<file path="config.mk">
export PLATFORM = asap7
export DESIGN_NAME = hls_run_controller
export DESIGN_NICKNAME = d
export VERILOG_FILES = /design/src/rtl/hls_run_controller.sv
export SDC_FILE = /design/constraint.sdc
export NUM_CORES = 1
export LEC_CHECK = 0
export BUFFER_PORTS_ARGS = -buffer_cell BUFx2_ASAP7_75t_R
export CORE_ASPECT_RATIO = 0.6
export CORE_UTILIZATION = 35
export CORNER = BC
export CTS_BUF_LIST = BUFx8_ASAP7_75t_R
export CTS_CLUSTER_SIZE = 16
export DETAILED_ROUTE_END_ITERATION = 8
export PLACE_DENSITY = 0.62
export SYNTH_ARGS = -nofsm -noshare
export SYNTH_HDL_FRONTEND = slang
export SYNTH_SLANG_ARGS = --single-unit
</file>
<file path="constraint.sdc">
# times in ps, capacitances in fF
create_clock -name clock -period 1080 [get_ports clock]
set_input_delay 216 -clock clock [delete_from_list [all_inputs] [get_ports clock]]
set_output_delay 216 -clock clock [all_outputs]
set_load 2 [all_outputs]
</file>
<file path="src/rtl/hls_run_controller.sv">
// Run sequencer for a Bambu HLS core: resets and starts the core, measures start-to-done
// latency per run and streams one registered result per run over valid/ready.
module hls_run_controller #(
    parameter int unsigned N_RUNS   = 1,
    parameter int unsigned CYC_W    = 32,
    parameter int unsigned TIMEOUT  = 200000000,
    parameter int unsigned RST_HOLD = 2
) (
    input  logic             clock,
    input  logic             reset,
    input  logic             go,
    output logic             core_reset,
    output logic             core_start_port,
    input  logic             core_done_port,
    output logic             busy,
    output logic             res_valid,
    input  logic             res_ready,
    output logic [CYC_W-1:0] res_cycles,
    output logic [1:0]       res_status,
    output logic [15:0]      res_index,
    output logic             campaign_done,
    output logic             campaign_err
);
    localparam logic [CYC_W-1:0] TimeoutC  = CYC_W'(TIMEOUT);
    localparam logic [CYC_W-1:0] HoldLastC = CYC_W'(RST_HOLD - 1);
    localparam logic [15:0]      LastRunC  = 16'(N_RUNS - 1);
    localparam logic [1:0]       StatusOk  = 2'b01;
    localparam logic [1:0]       StatusTmo = 2'b10;

    typedef enum logic [2:0] {StIdle, StRst, StStart, StWait, StReport, StDone} state_e;

    state_e           r_state, w_next;
    logic [CYC_W-1:0] r_cnt, w_cnt_d, w_cnt_inc, w_cnt_sat;
    logic [CYC_W-1:0] r_cycles, w_cycles_d;
    logic [1:0]       r_status, w_status_d;
    logic [15:0]      r_index, w_index_d;
    logic             r_err, w_err_d;
    logic             r_core_reset, r_start, r_busy, r_valid, r_cdone;
    logic             w_timeout, w_hs, w_last;

    // The counter doubles as the reset-hold timer in RST and the latency counter in WAIT.
    assign w_cnt_inc = r_cnt + CYC_W'(1);
    assign w_timeout = (w_cnt_inc >= TimeoutC);
    assign w_cnt_sat = w_timeout ? TimeoutC : w_cnt_inc;
    assign w_hs      = r_valid & res_ready;
    assign w_last    = (r_status == StatusTmo) || (r_index == LastRunC);

    always_ff @(posedge clock or negedge reset) begin
        if (!reset) begin
            r_state      <= StIdle;
            r_cnt        <= '0;
            r_cycles     <= '0;
            r_status     <= 2'b00;
            r_index      <= '0;
            r_err        <= 1'b0;
            r_core_reset <= 1'b0;
            r_start      <= 1'b0;
            r_busy       <= 1'b0;
            r_valid      <= 1'b0;
            r_cdone      <= 1'b0;
        end else begin
            r_state      <= w_next;
            r_cnt        <= w_cnt_d;
            r_cycles     <= w_cycles_d;
            r_status     <= w_status_d;
            r_index      <= w_index_d;
            r_err        <= w_err_d;
            // Flags are registered from the next state so they line up with r_state.
            r_core_reset <= (w_next != StRst);
            r_start      <= (w_next == StStart);
            r_busy       <= (w_next != StIdle);
            r_valid      <= (w_next == StReport);
            r_cdone      <= (w_next == StDone);
        end
    end

    always_comb begin
        w_next = r_state;
        unique case (r_state)
            StIdle:   if (go) w_next = StRst;
            StRst:    if (r_cnt == HoldLastC) w_next = StStart;
            StStart:  w_next = core_done_port ? StReport : StWait;
            StWait:   if (core_done_port || w_timeout) w_next = StReport;
            StReport: if (w_hs) w_next = w_last ? StDone : StRst;
            StDone:   w_next = StIdle;
            default:  w_next = StIdle;
        endcase
    end

    always_comb begin
        w_cnt_d    = r_cnt;
        w_cycles_d = r_cycles;
        w_status_d = r_status;
        w_index_d  = r_index;
        w_err_d    = r_err;
        case (r_state)
            StIdle: begin
                if (go) begin
                    w_cnt_d   = '0;
                    w_index_d = '0;
                    w_err_d   = 1'b0;
                end
            end
            StRst: w_cnt_d = (r_cnt == HoldLastC) ? CYC_W'(1) : w_cnt_inc;
            StStart: begin
                if (core_done_port) begin
                    w_cycles_d = CYC_W'(1);
                    w_status_d = StatusOk;
                end
            end
            StWait: begin
                w_cnt_d = w_cnt_sat;
                // Done takes priority over a timeout in the same cycle.
                if (core_done_port) begin
                    w_cycles_d = w_cnt_sat;
                    w_status_d = StatusOk;
                end else if (w_timeout) begin
                    w_cycles_d = TimeoutC;
                    w_status_d = StatusTmo;
                    w_err_d    = 1'b1;
                end
            end
            StReport: begin
                if (w_hs && !w_last) begin
                    w_cnt_d   = '0;
                    w_index_d = r_index + 16'd1;
                end
            end
            default: ;
        endcase
    end

    assign core_reset      = r_core_reset;
    assign core_start_port = r_start;
    assign busy            = r_busy;
    assign res_valid       = r_valid;
    assign res_cycles      = r_cycles;
    assign res_status      = r_status;
    assign res_index       = r_index;
    assign campaign_done   = r_cdone;
    assign campaign_err    = r_err;

endmodule

</file>
Yosys cells after proc, flatten, opt, wreduce, memory -nomap -nowiden --
Cells that the tools add are included.
Word-level totals: bits in registers 91, bits in latches 0, bits in writable memories 0, memory bits (read-only) 0, input bits 5, output and inout bits 56, logic and storage cells 73, memories kept 0
Cells by class: $add $sub $neg 2, multiply operators 0, div/mod/pow operators 0, order comparisons 1, equal/unequal tests 16, shift-type cells 0, muxes and demuxes 27, bitwise operators 1, reductions and logical operators 15
Operators with widths (number):
- $mux 32 | 7
- $pmux 32 s4 | 1
- $pmux 32 s2 | 1
- $add 32x1->32 const B | 1
- $eq 32x1->1 const B | 1
- $ge 32x28->1 const B | 1
- $mux 16 | 2
- $pmux 16 s2 | 1
- $mux 3 | 6
- $add 16x1->16 const B | 1
- $logic_not 16->1 | 1
- $pmux 3 s5 | 1
- $ne 2x2->1 const B | 5
- $eq 3x2->1 const B | 3
- $eq 3x3->1 const B | 3
- $reduce_and 3->1 | 3
- $mux 2 | 3
- $reduce_bool 2->1 | 3
- $pmux 2 s2 | 1
- $reduce_and 4->1 | 1
- $reduce_bool 4->1 | 1
- $eq 3x1->1 const B | 1
- $logic_not 3->1 | 1
- $mux 1 | 3
- other kinds (9) | 10

Longest topological paths before layout --
Gate-level depths: netlist of run 1.
word-level depth 6, depth in mapped cells 13, gate-level depth less buffers 8

Worst setup path before layout of run 1 --
OpenSTA, ideal clock, no wires.
kind input port to flip-flop, from input res_ready, to register r_index[10] (netlist: res_index[10]), setup time 14.7 ps, arrival 358.1 ps, slack 707.2 ps, cell stages on the path 8, path buffers 1, path through NAND2x1 -> AOI221x1 -> AO21x1 -> NAND2x1 -> BUFx2 -> OR5x1 -> NAND2x1 -> OA21x2
On the way: word-level cells in the longest chain between the ends 4
RTL lines:
- start: declaration | line 17 | input logic res_ready,
- $and 1x1->1 | line 45 | assign w_hs = r_valid & res_ready;
- $logic_and 1x1->1 | line 124 | if (w_hs && !w_last) begin
- $ne 2x2->1 (no line)
- $reduce_and 3->1 (no line)
- end signal: assignment | line 66 | r_index <= w_index_d;
- end: declaration | line 36 | logic [15:0] r_index, w_index_d;
Every way passes these cells. A chain may end at the register's enable or synchronous reset.

Worst setup path after layout of run 1 --
from register r_cnt[1], to register r_cycles[2] (netlist: res_cycles[2])
On the way: word-level cells in the longest chain between the ends 5
RTL lines:
- start: declaration | line 33 | logic [CYC_W-1:0] r_cnt, w_cnt_d, w_cnt_inc, w_cnt_sat;
- start signal: assignment | line 63 | r_cnt <= w_cnt_d;
- $add 32x1->32 (*) | line 42 | assign w_cnt_inc = r_cnt + CYC_W'(1);
- $ge 32x28->1 | line 43 | assign w_timeout = (w_cnt_inc >= TimeoutC);
- $mux 32 | line 44 | assign w_cnt_sat = w_timeout ? TimeoutC : w_cnt_inc;
- $mux 32 | line 114 | if (core_done_port) begin
- $pmux 32 s2 | line 96 | case (r_state)
- end signal: assignment | line 64 | r_cycles <= w_cycles_d;
- end: declaration | line 34 | logic [CYC_W-1:0] r_cycles, w_cycles_d;
Every way passes the cells marked *; elsewhere a longest branch is shown, timed or not.

==> results of run 1 <==
layout make-up:
class | count | area (um^2) | share of cell area, %
Sequential cell | 87 | 33.0 | 39.5
Clock inverter | 5 | 0.394 | 0.472
Multi-Input combinational cell | 311 | 34.1 | 40.8
Clock buffer | 11 | 1.92 | 2.31
Timing Repair Buffer | 57 | 4.17 | 5.00
Tie cell | 91 | 3.98 | 4.77
Tap cell | 82 | 2.39 | 2.86
Inverter | 81 | 3.54 | 4.24
sequential cells by signal (all words and copies together), names as in the netlist:
register	flops
res_index	16
r_state	3
core_start_port	1
r_cnt	32
res_valid	1
busy	1
core_reset	1
campaign_err	1
res_status	2
res_cycles	28
campaign_done	1
worst max path at each step:
stage,slack [ps],endpoint,cells past startpoint
finish,623,res_cycles[2],8
global route,610,res_cycles[2],8
CTS,630,res_cycles[20],8
detailed placement,634,res_cycles[12],8
global placement,643,res_cycles[5],8
floorplan,707,res_index[10],8
report_power, final:
group          leakage [nW]  switching, W  total (W)  internal, W
registers              8.86     0.0000152   0.000112    0.0000963
logic                  29.9     0.0000904   0.000142    0.0000518
clock network          1.95     0.0000454  0.0000939    0.0000485
layout by cell type, fill, tap and decap left out, types with 2 or more instances in the layout:
cell type	count
DFFASRHQNx1_ASAP7_75t_R	87
AND4x1_ASAP7_75t_R	12
OR2x2_ASAP7_75t_R	18
XNOR2x2_ASAP7_75t_R	14
AND5x1_ASAP7_75t_R	7
NOR2x1_ASAP7_75t_R	16
AO21x1_ASAP7_75t_R	18
INVx4_ASAP7_75t_R	2
AO221x1_ASAP7_75t_R	25
OA211x2_ASAP7_75t_R	6
AO22x1_ASAP7_75t_R	4
OR3x1_ASAP7_75t_R	24
AOI21x1_ASAP7_75t_R	2
NAND2x1_ASAP7_75t_R	29
AND3x1_ASAP7_75t_R	21
OR5x1_ASAP7_75t_R	6
OAI22x1_ASAP7_75t_R	6
OAI21x1_ASAP7_75t_R	19
INVx1_ASAP7_75t_R	82
TIELOx1_ASAP7_75t_R	4
AOI221x1_ASAP7_75t_R	3
OR4x1_ASAP7_75t_R	10
TIEHIx1_ASAP7_75t_R	87
NOR3x1_ASAP7_75t_R	4
BUFx8_ASAP7_75t_R	11
OA21x2_ASAP7_75t_R	16
BUFx2_ASAP7_75t_R	56
AO32x1_ASAP7_75t_R	20
AO31x2_ASAP7_75t_R	3
AND2x2_ASAP7_75t_R	21
per-layer routing:
metal  part of all wire [%]  track usage, %  vias up
M1                        -               -     1963
M2                       41            20.3     3140
M3                       44            13.0      496
M4                       12            2.24       65
M5                      2.4            1.80        0
M6                        0               0        0
M7                        0               0        -
logic make-up (layout without fill, tap and decap cells):
group	after synthesis	count (layout)	share of synthesized area, %
AO/OA/AOI/OAI	126	126	21.4
XOR/XNOR	15	15	3.29
buffers and inverters	111	154	8.23
flip-flops	87	87	45.1
other	2	91	0.120
AND/OR/NAND/NOR	170	170	21.9
through the flow:
stage | hold slack (ps) | total power (W)
6_report | 39.1 | 0.000348
3_5_place_dp | 38.9 | 0.000254
2_1_floorplan | 37.3 | 0.000230
4_1_cts | 39.1 | 0.000348
5_1_grt | 39.9 | 0.000360
3_3_place_gp | 38.9 | 0.000252
critical path: stages (launching register included):
cell and delay, ps:
DFFASRHQNx1_ASAP7_75t_R 61, OR5x1_ASAP7_75t_R 55, OR3x1_ASAP7_75t_R 44, OR4x1_ASAP7_75t_R 38
OR4x1_ASAP7_75t_R 41, OR5x1_ASAP7_75t_R 46, AO32x1_ASAP7_75t_R 57, NAND2x1_ASAP7_75t_R 59
AO32x1_ASAP7_75t_R 27
==> metrics.sh, run 1 <==
POWER_LEAKAGE_nW=40.7
WORSTSETUPSTARTPOINT='r_cnt[1]'
DRT.ANTENNA.VIOLATING_NETS=0
HOLD_BUFS_INSERTED_AFTER_CTS=0
CLOCK_TREE_BUF_DEPTH=2
SLEW_HEADROOM_PCT=49.8
CRIT-REG2REG-LAUNCH='r_cnt[1]'
SYNTHESIS.AREA_UM2=73.2
CTS_REPAIR_RESIZE_COUNT=0
POST-ROUTE-WORST-SETUP-SLACK_PS=623
PLACEMENT.IO_BUFFERS=56
PATH_CLASS='register to register'
SYN-MEAN-INSTANCE-AREA_UM2=0.143
LAYOUT-DRIVE-GT1-SHARE_PCT=24.0
SYNTH_AREA_LEADERS='DFFASRHQNx1_ASAP7_75t_R 45%, AO221x1_ASAP7_75t_R 5.0%, INVx1_ASAP7_75t_R 4.8%'
MAX_CLOCK_FREQ_MHz=2190
CTS-HTREE-LEVELS=3
POST_DETAILED_PLACEMENT_HALF_PERIMETER_WIRELENGTH_MM=1.25
DRC=0
POST_DRT_WL_PER_CELL_UM=2.37
DRTPASS1ITERATIONS=4
CRITICAL_PATH_ARRIVAL_PS=486
TIMING.FINAL.MAX_SLEW_VIOLATIONS=0
IR_WORST_VDD_V=0.00143
TIMING.REG2REG.WORST_PATH_DEPTH=8
CTS-ROOT-BUF='BUFx8_ASAP7_75t_R'
CRITICAL_PATH_END_TYPE='register'
DIE_W_UM=20.7
HOLD-PATH-ENDPOINT='res_cycles[11]'
POST-SYNTH-TOP-COUNT-CELL='DFFASRHQNx1_ASAP7_75t_R'
M4_WIRELENGTH_UM=208
OUTCOME='complete, no violations'
SYNTH.YOSYS.WARNINGS=1
POST_CTS.REPAIR.SETUP_BUFFERS=0
SYNTH_SEQ_CELLS=87
MOST_USED_STANDARD_CELLS_IN_THE_SYNTHESIZED_NETLIST='87 x DFFASRHQNx1_ASAP7_75t_R, 81 x INVx1_ASAP7_75t_R, 29 x NAND2x1_ASAP7_75t_R'
FINALNONFILLERCELLS=725
FINAL_AREA_UM2=83.5
SYNTH_SEQUENTIAL_AREA_RATIO_PCT=45.1
HOLD_VIOLATIONS=0
GRT_FIRST_PASS_WIRELENGTH_MM=2.61
CLOCK_LATENCY_PS=43
DETAIL_ROUTE.ITER0.VIOLATIONS=264
POWER_PER_CELL_AREA_mW_PER_MM2=4170
GR-TOTAL-OVERFLOW=0
FINAL_SETUP_VIO_COUNT=0
CRITICAL_PATH.REG2REG.ENDPOINT='res_cycles[2]'
ACTUAL_SLEW_AT_THE_WORST_MAX_SLEW_PIN_PS=161
WORST_HOLD_PATH.NUM_CELLS=1
POSTSYNTHCELLCOUNT=511
FILLCELLCOUNT=1032
PLACE_CONGESTION=0.604
HOLD_PATH.STARTPOINT='res_cycles[11]'
GLOBALROUTETOTALUTIL_PCT=7.57
SETUP_SLACK_AT_PLACEMENT_PS=634
CP_DATA_REQUIRED_TIME_PS=1108
FIRST_GLOBAL_VIAS=4727
ROUTE.M3.WL_UM=754
UNREPAIRED_SETUP_ENDPOINTS_AFTER_GLOBAL_ROUTING='false'
CTS.SINK_COUNT=87
CRIT_PATH_START_KIND='register'
TNS_PS=0
MIN_PATH_TYPE='register to register'
ANTENNADIODECOUNT=0
MAX_CAP_VIOL_COUNT=0
DIE_H_UM=13.2
SYN2LAYOUT_AREA_GROWTH_PCT=14.1
NUM_VIAS=5664
SYNTH.TOP_CELL.AREA_SHARE_PCT=45.1
NUM-NETS-FINAL=643
TIMING.FINAL.CRIT_PERIOD_PS=457
LARGEST_NET_DEGREE_AT_THE_START_OF_GLOBAL_ROUTING=46
PLACE_AREA_UM2=81.2
CRIT_PATH_MAX_FANOUT=15
DPL.CELL_COUNT=709
IOPINCOUNT=61
DIE-AREA_UM2=273
REGTOREGSETUPSLACK_PS=623
YOSYSUNIQUECELLTYPES=37
START_UTIL_PCT=35.5
ROUTED_WIRELENGTH_MM=1.72
ASYNC_FLOP_SHARE_PCT=100
FINALCLOCKSKEW_PS=3.12
POSTSYNTH.TOPFLOPCELL='DFFASRHQNx1_ASAP7_75t_R'
NUMCTSBUFFERS=9
AREA_OF_THE_CORE_UM2=206
SYNTH.LARGEST_AREA_CELL='DFFASRHQNx1_ASAP7_75t_R'
FINALCOREUTILIZATION_PCT=40.5
DRT-M2-WL_UM=712
ROWS=41
FIN_CRIT_SH_PCT=42.3
TRITONCTS_CLOCK_TREE='built'
CLKTRANSATPATHREGS_PS=15
VIA_PER_INST=7.81
Note: power is estimated with default switching activity, not from simulation.
==> inputs of run 2 (changes only) <==
--- a/config.mk
+++ b/config.mk
@@ -5,6 +5,7 @@
 export SDC_FILE = /design/constraint.sdc
 export NUM_CORES = 1
 export LEC_CHECK = 0
+export ABC_AREA = 1
 export BUFFER_PORTS_ARGS = -buffer_cell BUFx2_ASAP7_75t_R
 export CORE_ASPECT_RATIO = 0.6
 export CORE_UTILIZATION = 35
@@ -12,7 +13,7 @@
 export CTS_BUF_LIST = BUFx8_ASAP7_75t_R
 export CTS_CLUSTER_SIZE = 16
 export DETAILED_ROUTE_END_ITERATION = 8
-export PLACE_DENSITY = 0.62
+export PLACE_DENSITY = 0.64
 export SYNTH_ARGS = -nofsm -noshare
 export SYNTH_HDL_FRONTEND = slang
 export SYNTH_SLANG_ARGS = --single-unit
==> constraint.sdc (replaced) <==
# times in ps, capacitances in fF
create_clock -name clock -period 405 [get_ports clock]
set_input_delay 81 -clock clock [delete_from_list [all_inputs] [get_ports clock]]
set_output_delay 81 -clock clock [all_outputs]
set_load 2 [all_outputs]
==> run 2 against run 1 <==
  * Fmax rose by 30%
  * Utilization shrank 0.64 points
  * Routed wire length rose by 0.23%
  * Critical path depth increased by 6
  * Critical path type unchanged
  * Via count increased by 1.4%
  * First-iteration DRC count down 42%
  * Largest cell class unchanged
  * Clock power grew to 2.8 times the previous value
  * Synthesized cell count up 19%
  * Setup slack worse by 570 ps
  * Sequential share of layout area decreased by 4.5 points
  * Hold slack got worse by 1.1 ps
==> metrics.sh, run 2 <==
OUTCOME='complete, no violations'  # unchanged
HOLD-PATH-ENDPOINT='res_cycles[10]'  # was res_cycles[11]
GRT_FIRST_PASS_WIRELENGTH_MM=2.69  # was 2.61 mm
ROUTE.M3.WL_UM=684  # was 754 um
FINALCOREUTILIZATION_PCT=39.8  # was 40.5%
HOLD_VIOLATIONS=0  # unchanged
FINAL_AREA_UM2=94.3  # was 83.5 um^2
COMB_POWER_SHARE_PCT=40.6  # was 40.9%
TRITONCTS_CLOCK_TREE='built'  # unchanged
TIMING.FINAL.CRIT_PERIOD_PS=350  # was 457 ps
MULTI_INPUT_AREA_UM2=42.6  # was 34.1 um^2
IOPINCOUNT=61  # unchanged
ROUTED_WIRELENGTH_MM=1.72  # about the same
LARGEST_REG_FLOPS=32  # unchanged
CLKTRANSATPATHREGS_PS=15  # about the same
SYNTH_AREA_LEADERS='DFFASRHQNx1_ASAP7_75t_R 39%, NOR2x1_ASAP7_75t_R 7.4%, INVx1_ASAP7_75t_R 5.4%'  # was DFFASRHQNx1_ASAP7_75t_R 45%, AO221x1_ASAP7_75t_R 5.0%, INVx1_ASAP7_75t_R 4.8%
GROUTE.LAYER.M4.USAGE_PCT=2.65  # was 2.24%
GRT_USE_M2_PCT=19.7  # was 20.3%
LARGEST_NET_DEGREE_AT_THE_START_OF_GLOBAL_ROUTING=46  # unchanged
P_SW_SHARE_PCT=44.9  # was 43.4%
GRT-BUSIEST-LAYER='M2'  # unchanged
GLOBALROUTETOTALUTIL_PCT=6.99  # was 7.57%
MAX_CLOCK_FREQ_MHz=2850  # was 2190 MHz
SEQUENTIAL_POWER_SHARE_PCT=37.9  # was 32.1%
ASYNC_FLOP_SHARE_PCT=100  # unchanged
FILLCELLCOUNT=1208  # was 1032
MAX_STAGE_DELAY_PS=57  # was 61 ps
ACTUAL_SLEW_AT_THE_WORST_MAX_SLEW_PIN_PS=167  # was 161 ps
POSTSYNTHCELLCOUNT=609  # was 511
POWER_PER_CELL_AREA_mW_PER_MM2=12800  # was 4170 mW/mm^2
CP_DATA_REQUIRED_TIME_PS=440  # was 1108 ps
TIMING.REG2REG.WORST_PATH_DEPTH=14  # was 8
SYN-MEAN-INSTANCE-AREA_UM2=0.137  # was 0.143 um^2
PWR-SHARE-CLK_PCT=21.5  # was 27.0%
CRITICAL_PATH.REG2REG.ENDPOINT='res_cycles[7]'  # was res_cycles[2]
MAX_CAP_VIOL_COUNT=0  # unchanged
SYNTH.YOSYS.WARNINGS=1  # unchanged
TIMING.FINAL.MAX_SLEW_VIOLATIONS=0  # unchanged
SYNTH_SEQ_CELLS=87  # unchanged
VIA_PER_INST=6.89  # was 7.81
SYNTH.TOP_CELL.AREA_SHARE_PCT=39.4  # was 45.1%
CTS-HTREE-LEVELS=3  # unchanged
START_UTIL_PCT=35.3  # was 35.5%
CTS.SINK_COUNT=87  # unchanged
SYNTH.LARGEST_AREA_CELL='DFFASRHQNx1_ASAP7_75t_R'  # unchanged
PLACE_CONGESTION=0.566  # was 0.604
DRC=0  # unchanged
SYNTHESIS.AREA_UM2=83.6  # was 73.2 um^2
CRITICAL-PATH-TOP-DELAY-FAMILY='simple AND/OR/NAND/NOR gates'  # unchanged
NUM_VIAS=5745  # was 5664
MAX_FLOP_REGISTER='r_cnt'  # unchanged
POSTSYNTH.TOPFLOPCELL='DFFASRHQNx1_ASAP7_75t_R'  # unchanged
WORST_HOLD_PATH.NUM_CELLS=1  # unchanged
CRITICAL_PATH_ARRIVAL_PS=386  # was 486 ps
SLEW_HEADROOM_PCT=47.9  # was 49.8%
INTERNAL_POWER_W=0.000666  # was 0.000197 W
UNREPAIRED_SETUP_ENDPOINTS_AFTER_GLOBAL_ROUTING='false'  # unchanged
POST_DRT_WL_PER_CELL_UM=2.06  # was 2.37 um
CTS_REPAIR_RESIZE_COUNT=0  # unchanged
DIE-AREA_UM2=307  # was 273 um^2
DRT-M2-WL_UM=818  # was 712 um
PLACE_AREA_UM2=91.9  # was 81.2 um^2
POWER.TOTAL_W=0.00121  # was 0.000348 W
ANTENNADIODECOUNT=0  # unchanged
CTS-ROOT-BUF='BUFx8_ASAP7_75t_R'  # unchanged
NUM-NETS-FINAL=746  # was 643
SYNTH_SEQUENTIAL_AREA_RATIO_PCT=39.4  # was 45.1%
M4_WIRELENGTH_UM=186  # was 208 um
TNS_PS=0  # unchanged
PLACEMENT.IO_BUFFERS=56  # unchanged
DIE_W_UM=22.0  # was 20.7 um
DETAIL_ROUTE.ITER0.VIOLATIONS=154  # was 264
IR_WORST_VDD_V=0.00373  # was 0.00143 V
POST-SYNTH-TOP-COUNT-CELL='INVx1_ASAP7_75t_R'  # was DFFASRHQNx1_ASAP7_75t_R
FIN_CRIT_SH_PCT=86.5  # was 42.3%
SYN2LAYOUT_AREA_GROWTH_PCT=12.7  # was 14.1%
CP_CELL_SEQUENCE='NOR2x2 > NAND2x2 > NOR2x1 > NAND2x1 > NOR2x1 > XOR2x2 > NOR2x1 > NAND2x1 > AOI21x1 > OAI21x1 > BUFx3 > INVx5 > NAND3x1 > OAI21x1'  # was OR5x1 > OR3x1 > OR4x1 > OR4x1 > OR5x1 > AO32x1 > NAND2x1 > AO32x1
MIN_PATH_TYPE='register to register'  # unchanged
WORST-PATH-BUF-INV=2  # was 0
MOSTFREQUENTLAYOUTCELL='INVx1_ASAP7_75t_R'
TIMING.CRITICAL_PATH.MODE_CELL='NOR2x1_ASAP7_75t_R'
DRT.ANTENNA.VIOLATING_NETS=0  # unchanged
CLOCK_LATENCY_PS=43  # about the same
FIRST_GLOBAL_VIAS=4945  # was 4727
ROWS=44  # was 41
AREA_OF_THE_CORE_UM2=237  # was 206 um^2
REGTOREGSETUPSLACK_PS=55  # was 623 ps
LAYOUT-DRIVE-GT1-SHARE_PCT=22.5  # was 24.0%
POWER_LEAKAGE_nW=52.1  # was 40.7 nW
GR-TOTAL-OVERFLOW=0  # unchanged
CRIT_PATH_START_KIND='register'  # unchanged
DIE_H_UM=14.0  # was 13.2 um
REGAREA_UM2=33.0  # unchanged
CRIT-REG2REG-LAUNCH='r_cnt[1]'  # unchanged
MOST_USED_STANDARD_CELLS_IN_THE_SYNTHESIZED_NETLIST='103 x INVx1_ASAP7_75t_R, 87 x DFFASRHQNx1_ASAP7_75t_R, 71 x NOR2x1_ASAP7_75t_R'  # was 87 x DFFASRHQNx1_ASAP7_75t_R, 81 x INVx1_ASAP7_75t_R, 29 x NAND2x1_ASAP7_75t_R
MOSTFREQUENTLAYOUTCELLS='103 x INVx1_ASAP7_75t_R, 87 x DFFASRHQNx1_ASAP7_75t_R, 87 x TIEHIx1_ASAP7_75t_R'  # was 87 x DFFASRHQNx1_ASAP7_75t_R, 87 x TIEHIx1_ASAP7_75t_R, 82 x INVx1_ASAP7_75t_R
FINAL_SETUP_VIO_COUNT=0  # unchanged
HOLD_BUFS_INSERTED_AFTER_CTS=0  # unchanged
CRITPATHSLOWESTCELL='DFFASRHQNx1_ASAP7_75t_R'  # unchanged
FINALCLOCKSKEW_PS=3.54  # was 3.12 ps
YOSYSUNIQUECELLTYPES=37  # unchanged
CRIT_PATH_MAX_FANOUT=17  # was 15
POST_DETAILED_PLACEMENT_HALF_PERIMETER_WIRELENGTH_MM=1.36  # was 1.25 mm
HOLD_PATH.STARTPOINT='res_cycles[10]'  # was res_cycles[11]
GRT_USE_M3_PCT=10.8  # was 13.0%
DRTPASS1ITERATIONS=4  # unchanged
POWER.NET_SWITCHING_W=0.000543  # was 0.000151 W
CRITICAL_PATH_END_TYPE='register'  # unchanged
NUMCTSBUFFERS=9  # unchanged
CLOCK_TREE_BUF_DEPTH=2  # unchanged
POST_CTS.REPAIR.SETUP_BUFFERS=0  # unchanged
PATH_CLASS='register to register'  # unchanged
run 2: cell count changes in the layout (fill, tap and decap cells not counted), sizes merged, moves of 17 or more:
cell and delta:
AOI22 +23, INV +27, AO32 -17, AO221 -25
NOR2 +66, NAND3 +26, AOI21 +21, OR3 -24
NAND2 +19
run 2: cell families (layout without fill, tap and decap cells):
kind of cell | Yosys count | count (layout) | share of synthesized area, %
buf+inv | 141 | 189 | 9.59
flops | 87 | 87 | 39.4
simple gates | 226 | 226 | 28.8
other cells | 2 | 91 | 0.105
xor+xnor | 18 | 18 | 3.45
compound gates | 135 | 135 | 18.6
run 2: power by group through the flow:
| stage | combinational, W | sequential [W] | clock [W] |
|---|---|---|---|
| floorplan | 0.000509 | 0.000417 | 0 |
| global placement | 0.000489 | 0.000462 | 0 |
| detailed placement | 0.000489 | 0.000462 | 0 |
| CTS | 0.000491 | 0.000456 | 0.000265 |
| global route | 0.000513 | 0.000462 | 0.000275 |
| finish | 0.000491 | 0.000458 | 0.000260 |
run 2: worst max path at each step:
stage | endpoint | from | cells after the start | slack [ps]
2_1_floorplan | r_cnt[9] | r_cnt[1] | 14 | 111
3_3_place_gp | core_reset | r_cnt[15] | 14 | 67
4_1_cts | res_cycles[24] | r_cnt[1] | 13 | 61
5_1_grt | res_cycles[24] | r_cnt[1] | 13 | 42
3_5_place_dp | res_cycles[23] | r_cnt[1] | 13 | 63
6_report | res_cycles[7] | r_cnt[1] | 14 | 55
run 2: metrics by stage:
step           setup WS [ps]  hold WS (ps)  std cells
2_1_floorplan            111          36.9        698
3_3_place_gp            66.6          38.1        818
3_5_place_dp            62.8          38.3        818
4_1_cts                 60.7          38.5        834
5_1_grt                 42.3          39.3        834
6_report                54.6          38.0        834
run 2: cell type report:
type / count / area share [%]
well taps: 88 / 2.72
tie cells: 91 / 4.22
inverters: 109 / 5.23
clock inverters: 4 / 0.356
repair buffers: 64 / 5.13
multi-input cells: 379 / 45.1
flip-flops and latches: 87 / 35.0
clock buffers: 12 / 2.23
run 2: layer usage:
layer,vias up,share of wire (%)
M1,2125,-
M2,3236,48
M3,339,40
M4,45,11
M5,0,1.8
M6,0,0
M7,-,0
